[config.mk]
export PLATFORM = ihp-sg13g2
export DESIGN_NAME = irq_dispatch
export DESIGN_NICKNAME = d
export VERILOG_FILES = /design/src/rtl/irq_dispatch_pkg.sv /design/src/rtl/irq_vec_encode.sv /design/src/rtl/irq_dispatch.sv
export SDC_FILE = /design/constraint.sdc
export NUM_CORES = 1
export LEC_CHECK = 0
export BUFFER_PORTS_ARGS = -buffer_cell sg13g2_buf_4
export CORE_MARGIN = 20
export CORE_UTILIZATION = 40
export DETAILED_ROUTE_END_ITERATION = 8
export GPL_ROUTABILITY_DRIVEN = 0
export SYNTH_ARGS = -nofsm -noshare
export SYNTH_HDL_FRONTEND = slang
export SYNTH_HIERARCHICAL = 1
export SYNTH_SLANG_ARGS = --single-unit
[constraint.sdc]
create_clock -name clk -period 1.5 [get_ports clk]
set_clock_uncertainty 0.05 [all_clocks]
set_input_delay 0 -clock clk [delete_from_list [all_inputs] [get_ports clk]]
set_output_delay 0 -clock clk [all_outputs]
set_load 0.01 [all_outputs]
[src/rtl/irq_dispatch_pkg.sv]
// Shared types and constants for the interrupt dispatch stage.
// Optional timeout behaviour is selected in irq_dispatch by IRQ_DISPATCH_TIMEOUT_EN.
package irq_dispatch_pkg;

    typedef enum logic [1:0] {
        IDLE    = 2'd0,
        QUAL    = 2'd1,
        REQ     = 2'd2,
        SERVICE = 2'd3
    } state_t;

    localparam logic [1:0] GRP_A = 2'd0;
    localparam logic [1:0] GRP_B = 2'd1;
    localparam logic [1:0] GRP_C = 2'd2;

    localparam int NUM_CHAN = 9;
    localparam int VEC_W    = 5;

    // Linear vector: grp * NUM_CHAN + chan; at most 2*9+8 = 26 for valid channels.
    function automatic logic [VEC_W-1:0] grp_chan_to_vec(input logic [1:0] grp,
                                                         input logic [3:0] chan);
        return ({3'd0, grp} * 5'(NUM_CHAN)) + {1'b0, chan};
    endfunction

endpackage

[src/rtl/irq_vec_encode.sv]
// Combinational group select and vector encode of the priority controller outputs.
// Shared by the qualify compare and the vector latch in irq_dispatch.
module irq_vec_encode
    import irq_dispatch_pkg::*;
(
    input  logic             pa,
    input  logic             pb,
    input  logic             pc,
    input  logic [3:0]       chan,
    output logic             valid,
    output logic [1:0]       grp,
    output logic [VEC_W-1:0] vec,
    output logic             chan_ok
);

    // Fixed-priority group select with vector arithmetic.
    always_comb begin
        valid   = pa | pb | pc;
        grp     = GRP_A;
        if (pa) begin
            grp = GRP_A;
        end else if (pb) begin
            grp = GRP_B;
        end else if (pc) begin
            grp = GRP_C;
        end else begin
            grp = GRP_A;
        end
        chan_ok = (chan < 4'(NUM_CHAN));
        vec     = grp_chan_to_vec(grp, chan);
    end

endmodule

[src/rtl/irq_dispatch.sv]
// Two-sample qualification and req/ack/eoi dispatch of the winning interrupt.
// Define IRQ_DISPATCH_TIMEOUT_EN to abandon unacknowledged requests and expose timeout_err.
module irq_dispatch
    import irq_dispatch_pkg::*;
#(
    parameter int CNT_W       = 8,
    parameter int ACK_TIMEOUT = 16
) (
    input  logic             clk,
    input  logic             rst,
    input  logic             pa,
    input  logic             pb,
    input  logic             pc,
    input  logic [3:0]       chan,
    input  logic             int_ack,
    input  logic             eoi,
    output logic             int_req,
    output logic [VEC_W-1:0] int_vec,
    output logic             busy,
    output logic             bad_chan,
    output logic [CNT_W-1:0] dispatch_cnt
`ifdef IRQ_DISPATCH_TIMEOUT_EN
    ,
    output logic             timeout_err
`endif
);

    state_t             state_r;
    state_t             state_s;
    logic [1:0]         cap_grp_r;
    logic [3:0]         cap_chan_r;
    logic               enc_valid_s;
    logic [1:0]         enc_grp_s;
    logic [VEC_W-1:0]   enc_vec_s;
    logic               enc_chan_ok_s;
    logic               same_s;
    logic               capture_s;
    logic               latch_s;
    logic               bad_s;
    logic               accept_s;
    logic               tmr_expire_s;

    irq_vec_encode u_enc (
        .pa      (pa),
        .pb      (pb),
        .pc      (pc),
        .chan    (chan),
        .valid   (enc_valid_s),
        .grp     (enc_grp_s),
        .vec     (enc_vec_s),
        .chan_ok (enc_chan_ok_s)
    );

    assign same_s = (enc_grp_s == cap_grp_r) && (chan == cap_chan_r);

`ifdef IRQ_DISPATCH_TIMEOUT_EN
    localparam int TMR_W = $clog2(ACK_TIMEOUT) + 1;
    logic [TMR_W-1:0] tmr_r;

    assign tmr_expire_s = (tmr_r == TMR_W'(ACK_TIMEOUT - 1));

    // REQ dwell counter and sticky timeout flag; an ack in the expiry cycle wins.
    always_ff @(posedge clk or posedge rst) begin
        if (rst) begin
            tmr_r       <= {TMR_W{1'b0}};
            timeout_err <= 1'b0;
        end else begin
            if (latch_s) begin
                tmr_r <= {TMR_W{1'b0}};
            end else if (state_r == REQ) begin
                tmr_r <= tmr_r + TMR_W'(1);
            end else begin
                tmr_r <= tmr_r;
            end
            if ((state_r == REQ) && (state_s == IDLE)) begin
                timeout_err <= 1'b1;
            end else begin
                timeout_err <= timeout_err;
            end
        end
    end
`else
    assign tmr_expire_s = 1'b0;
`endif

    // Next-state and per-cycle action decode.
    always_comb begin
        state_s   = state_r;
        capture_s = 1'b0;
        latch_s   = 1'b0;
        bad_s     = 1'b0;
        accept_s  = 1'b0;
        case (state_r)
            IDLE: begin
                if (enc_valid_s) begin
                    state_s   = QUAL;
                    capture_s = 1'b1;
                end else begin
                    state_s = IDLE;
                end
            end
            QUAL: begin
                if (!enc_valid_s) begin
                    state_s = IDLE;
                end else if (same_s) begin
                    if (enc_chan_ok_s) begin
                        state_s = REQ;
                        latch_s = 1'b1;
                    end else begin
                        state_s = IDLE;
                        bad_s   = 1'b1;
                    end
                end else begin
                    state_s   = QUAL;
                    capture_s = 1'b1;
                end
            end
            REQ: begin
                if (int_ack) begin
                    state_s  = SERVICE;
                    accept_s = 1'b1;
                end else if (tmr_expire_s) begin
                    state_s = IDLE;
                end else begin
                    state_s = REQ;
                end
            end
            SERVICE: begin
                if (eoi) begin
                    state_s = IDLE;
                end else begin
                    state_s = SERVICE;
                end
            end
            default: begin
                state_s = IDLE;
            end
        endcase
    end

    // State, capture registers and registered outputs derived from the next state.
    always_ff @(posedge clk or posedge rst) begin
        if (rst) begin
            state_r      <= IDLE;
            cap_grp_r    <= 2'd0;
            cap_chan_r   <= 4'd0;
            int_req      <= 1'b0;
            int_vec      <= {VEC_W{1'b0}};
            busy         <= 1'b0;
            bad_chan     <= 1'b0;
            dispatch_cnt <= {CNT_W{1'b0}};
        end else begin
            state_r  <= state_s;
            int_req  <= (state_s == REQ);
            busy     <= (state_s != IDLE);
            bad_chan <= bad_s;
            if (capture_s) begin
                cap_grp_r  <= enc_grp_s;
                cap_chan_r <= chan;
            end else begin
                cap_grp_r  <= cap_grp_r;
                cap_chan_r <= cap_chan_r;
            end
            if (latch_s) begin
                int_vec <= enc_vec_s;
            end else if (state_s == IDLE) begin
                int_vec <= {VEC_W{1'b0}};
            end else begin
                int_vec <= int_vec;
            end
            if (accept_s) begin
                dispatch_cnt <= dispatch_cnt + CNT_W'(1);
            end else begin
                dispatch_cnt <= dispatch_cnt;
            end
        end
    end

endmodule

==> results of run 1 <==
## kinds of logic after synthesis
kind of cell / count (synthesis) / share of synthesized area [%]
buffers and inverters: 10 / 2.98
AO/OA/AOI/OAI: 18 / 7.45
multiplexers: 6 / 4.71
AND/OR/NAND/NOR: 52 / 22.7
XOR/XNOR: 18 / 11.3
flip-flops: 24 / 50.9
## routing by layer
layer   GRT usage, %  up-vias  share of wire (%)
Metal1             -      532                  -
Metal2          10.6      441                 53
Metal3          7.03        8                 46
Metal4             0        0               0.91
Metal5             0        -                  0
## stage by stage
step / cells / instance area [sq um] / util (%) / power, mW / hold slack (ns)
finish: 164 / 2840 / 52.1 / 1.48 / 0.0289
global route: 164 / 2840 / 52.1 / 1.55 / 0.0474
CTS: 164 / 2840 / 52.1 / 1.50 / 0.0213
detailed placement: 154 / 2690 / 49.3 / 1.24 / 0.174
global placement: 154 / 2690 / 49.3 / 1.23 / 0.170
floorplan: 128 / 2310 / - / 1.12 / 0.0746
## area by class of cell
type / instances / share of cell area (%)
multi-input combinational: 94 / 37.6
sequential: 24 / 41.4
timing repair buffer: 37 / 17.7
clock buffer: 5 / 2.56
inverter: 4 / 0.767
## registers in the layout, indices dropped and copies added (netlist names)
name,cells
bad_chan,1
dispatch_cnt,8
int_req,1
busy,1
cap_chan_r,4
state_r,2
cap_grp_r,2
int_vec,5
## cell usage after synthesis (3+ instances only)
master	instances
xor2_1	4
a21oi_1	10
nand2b_1	6
and3_1	10
nor4_1	5
buf_1	4
inv_1	4
o21ai_1	5
nand2_1	9
nor2b_1	4
nand3_1	3
dfrbpq_1	24
mux2_1	6
xnor2_1	14
nor3_1	3
## worst max-delay path: cells and delay by family
kind	cells	cell delay, ns
AOI/OAI and AO/OA	1	0.06
and+or+nand+nor	2	0.43
xor gates and xnor gates	1	0.10
buffers and inverters	3	0.62
## final timing paths
| check | start | cells after the start | slack (ns) | end |
|---|---|---|---|---|
| min | eoi | 4 | 0.03 | state_r[0] |
| min reg2reg | dispatch_cnt[7] | 1 | 0.24 | dispatch_cnt[7] |
| max | chan[1] | 7 | 0.30 | int_vec[0] |
| min in group asynchronous | rst | 2 | 0.04 | dispatch_cnt[3] |
| max reg2reg | state_r[0] | 4 | 0.34 | dispatch_cnt[7] |
| max in group asynchronous | rst | 3 | 1.06 | state_r[1] |
## power by group through the flow
stage / Clock, mW / Sequential [mW] / Combinational [mW]
after CTS: 0.263 / 0.990 / 0.247
after global placement: 0 / 0.998 / 0.236
final: 0.251 / 0.989 / 0.242
after global routing: 0.287 / 0.994 / 0.266
after floorplan: 0 / 1.00 / 0.117
after detailed placement: 0 / 1.00 / 0.238
==> flow_summary.ini, run 1 <==
[finish]
final_cell_mix = 31 x buf_4, 24 x dfrbpq_1, 14 x xnor2_1
num_antenna_cells = 0
nets = 177
final_common_cell = buf_4
fill_cells = 314
multiInputGateArea_sq_um = 1070
syn_to_final_growth_pct = 22.8
drive_gt1_share_pct = 22.0
register_area_sq_um = 1180

[global_route]
grt_max_degree = 9
grtUsageTotal_pct = 4.31
grt_antenna_before_repair = 0
grt_first_pass_wirelength_mm = 6.55
grt-ovfl-total = 0
grt_pass1_vias = 1034

[detailed_routing]
drc = 0
wl_metal3_mm = 1.81
drt-metal2-wl_mm = 2.10
drt-pass1-iter-count = 4
avgViaCountPerCell = 5.98
wl_mm = 3.95
num_vias = 981
wl_metal4_um = 36
drt_iter0_drc = 39
wl_per_cell_um = 24.1
ant_nets = 0

[timing]
rsz0062_at_grt = no
fin_crit_sh_pct = 80.3
max_slew_margin_pct = 87.5
fmax_mhz = 830
finalHoldViolCount = 0
final.setup.tns_ns = 0
setup_viol = 0
slew_violations = 0
worstMarginPinSlew_ns = 0.312
period_needed_ns = 1.20
fin_ws_ns = 0.295
drv_fanout = 0

[power]
combPwrFrac_pct = 16.3
p_seq_share_pct = 66.7
power.density_nw_per_um2 = 522
power_leakage_nw = 179
max-vdd-ir-drop_uv = 3280
p_sw_share_pct = 18.2
p_clk_share_pct = 16.9
p_switching_uw = 269
p_int_mw = 1.21

[critical_path]
arrival_ns = 1.22
critPathMaxStageDelay_ns = 0.35
crit_type = in -> reg
end_kind = flop
critPathLaunchType = input pin
cp_max_fo = 7
cp.required_ns = 1.52
crit_chain = dlygate4sd3_1, buf_4, xnor2_1, nand4_1, buf_1, nor4_1, a21oi_1
slowest_stage = dlygate4sd3_1

[logic_synthesis]
synth_top_area_cell = dfrbpq_1
yosysSeqAreaShare_pct = 50.9
ys_ff_latch = 24
synth_area_sq_um = 2310
synth_area_leaders = dfrbpq_1 51%, xnor2_1 8.8%, and3_1 5.5%
synthCells = 128
ys_types = 27
synth_fp_nets = 139
syn_avg_cell_area_sq_um = 18.1
yosysWarnings = 4
synthDominantCellAreaShare_pct = 50.9
synth-main-ff-cell = dfrbpq_1

[flow_run]
max_cap_viol_count = 0

[floorplanning]
tapCellCount = 0
fp-row-count = 19
die_h_um = 116
ioPinCount = 27
die_width_um = 116
die_area_sq_um = 13500
core_sq_um = 5450
start_util_pct = 42.4

[cts]
cts_max_level = 2
postCtsSetupBuffers = 0
cts_sinks = 24
cts_inserted_buffers = 5
cts_tree = done
clk_pin_slew_ns = 0.04
post_cts_resized = 0
clk_latency_ns = 0.19
clockBufferDepth = 2
cts-root-buf = buf_4
cts_hold_buf = 5

[placement]
port_buffers = 26
dp_hpwl_mm = 3.16
post-place-ws_ns = 0.330

[hold_path]
hold_path_class = in -> reg

[outcome]
status = finished clean
Power figures use the tool's default switching activity.
==> run 2: changes to the inputs <==
==> constraint.sdc (replaced) <==
create_clock -name clk -period 1.11 [get_ports clk]
set_clock_uncertainty 0.05 [all_clocks]
set_input_delay 0 -clock clk [delete_from_list [all_inputs] [get_ports clk]]
set_output_delay 0 -clock clk [all_outputs]
set_load 0.01 [all_outputs]
==> run 2 against run 1 <==
  * Clock-buffer cell count stayed put
  * Die area unchanged
  * Final area rose by 2.5%
  * Critical path depth fell by 2
  * Utilization increased by 1.3 points
  * Flip-flop and latch count stayed put
  * Register-to-register slack lost 0.27 ns
  * Largest power group unchanged
==> flow_summary.ini, run 2 (synthesis gave the netlist of run 1 again) <==
[timing]
max_slew_margin_pct = 88.2
period_needed_ns = 1.04
whs_ns = 0.0189
rsz0062_at_grt = yes
setup_viol = 0
fmax_mhz = 963
worstMarginPinSlew_ns = 0.296
finalHoldViolCount = 0
fin_crit_sh_pct = 93.6
drv_fanout = 0
slew_violations = 0

[floorplanning]
die_area_sq_um = 13500
core_sq_um = 5450
start_util_pct = 42.4
die_width_um = 116
fp-row-count = 19
tapCellCount = 0
ioPinCount = 27
die_h_um = 116

[placement]
port_buffers = 26
dp_hpwl_mm = 3.23
postPlaceCellArea_sq_um = 2720
placed_cells = 159

[cts]
cts_inserted_buffers = 5
clk_pin_slew_ns = 0.04
cts-root-buf = buf_4
clockBufferDepth = 2
clk_latency_ns = 0.19
cts_max_level = 2
cts_sinks = 24
cts_tree = done

[critical_path]
end_kind = flop
crit-reg2reg-capture = state_r[1]
critPathMaxStageDelay_ns = 0.20
slowest_stage = dfrbpq_1
r2r_start = cap_grp_r[1]
crit_chain = xnor2_1, nand3_1, buf_1, or2_2, o21ai_1
crit_buf_inv = 1
critical-path-top-delay-family = simple AND/OR/NAND/NOR gates
cp.required_ns = 1.12
critPathLaunchType = flop
worst-r2r-cell-count = 5
rrSetupSlack_ns = 0.07
crit_type = reg -> reg
arrival_ns = 1.05
cp_max_fo = 7

[outcome]
status = finished clean

[finish]
register_area_sq_um = 1180
num_antenna_cells = 0
drive_gt1_share_pct = 22.5
final_util_pct = 53.4
top_regs = dispatch_cnt (8), int_vec (5), cap_chan_r (4)
largest_register_ffs = 8
fin_cells = 173
regMostFlops = dispatch_cnt
multiInputGateArea_sq_um = 1070
fill_cells = 321
final_area_sq_um = 2910
final_common_cell = buf_4
final_cell_mix = 31 x buf_4, 24 x dfrbpq_1, 14 x xnor2_1
nets = 186
syn_to_final_growth_pct = 25.9

[power]
power_leakage_nw = 174
p_switching_uw = 378
combPwrFrac_pct = 17.1
max-vdd-ir-drop_uv = 2710
power.density_nw_per_um2 = 696
p_clk_share_pct = 17.0
p_int_mw = 1.65
p_sw_share_pct = 18.7
p_seq_share_pct = 65.9

[global_route]
grtUsageTotal_pct = 4.63
grt_max_degree = 9
grt_first_pass_wirelength_mm = 7.01
grt-ovfl-total = 0
grt_pass1_vias = 1100
grt_antenna_before_repair = 0

[detailed_routing]
num_vias = 1014
ant_nets = 0
drt_iter0_drc = 76
avgViaCountPerCell = 5.86
wl_mm = 4.20
drc = 0
wl_per_cell_um = 24.2
drt-pass1-iter-count = 3

[hold_path]
worstHoldStart = eoi
worstHoldEndpoint = state_r[0]
hold_path_class = in -> reg
min_path_cells = 4

[flow_run]
max_cap_viol_count = 0
==> run 2: worst max-delay path by stage <==
stage / startpoint / endpoint / slack [ns] / cells past startpoint
after floorplan: state_r[0] / dispatch_cnt[7] / 0.09 / 4
after global placement: pb / int_vec[0] / 0.05 / 8
after detailed placement: pb / int_vec[1] / 0.006 / 8
after CTS: cap_chan_r[1] / int_vec[0] / 0.005 / 5
after global routing: cap_chan_r[2] / int_vec[4] / -0.02 / 6
final: cap_grp_r[1] / state_r[1] / 0.07 / 5
==> run 2: metal layers <==
metal	up-vias	global-route usage (%)	wire [um]
Metal2	453	11.8	2310
Metal3	6	7.29	1870
Metal4	0	0	14
Metal5	-	0	0
Metal1	555	-	-
==> run 2: tightest hold or removal path, delay by kind of cell <==
| family | cells | cell delay, ns |
|---|---|---|
| AO/OA/AOI/OAI | 2 | 0.12 |
| AND/OR/NAND/NOR | 1 | 0.03 |
| buffers and inverters | 1 | 0.07 |
==> run 2: metrics by stage <==
step,setup WS [ns],setup TNS (ns),total power [mW]
after detailed placement,0.00622,0,1.68
after global placement,0.0515,0,1.67
after CTS,0.00453,0,2.04
after floorplan,0.0852,0,1.51
after global routing,-0.0188,-0.0399,2.11
final,0.0712,0,2.03
==> run 2: power by group through the flow <==
stage               Sequential, mW  Clock (mW)  Combinational (mW)
detailed placement            1.35           0               0.329
finish                        1.34       0.344               0.346
global route                  1.34       0.387               0.382
CTS                           1.34       0.359               0.342
global placement              1.35           0               0.321
floorplan                     1.35           0               0.158
==> run 2: cell type report <==
cell class / count / area share (%)
Inverter: 4 / 0.748
Multi-Input combinational cell: 94 / 36.7
Sequential cell: 24 / 40.4
Clock buffer: 5 / 2.49
Timing Repair Buffer: 46 / 19.6
==> run 2: timing repair <==
| item | in CTS | in global routing |
|---|---|---|
| setup buffers | 0 | 4 |
| hold buffers | 5 | 0 |
| hold endpoints to repair | 5 | 0 |
| gates resized for setup | 0 | 1 |
| endpoints found under the setup margin | 0 | 9 |
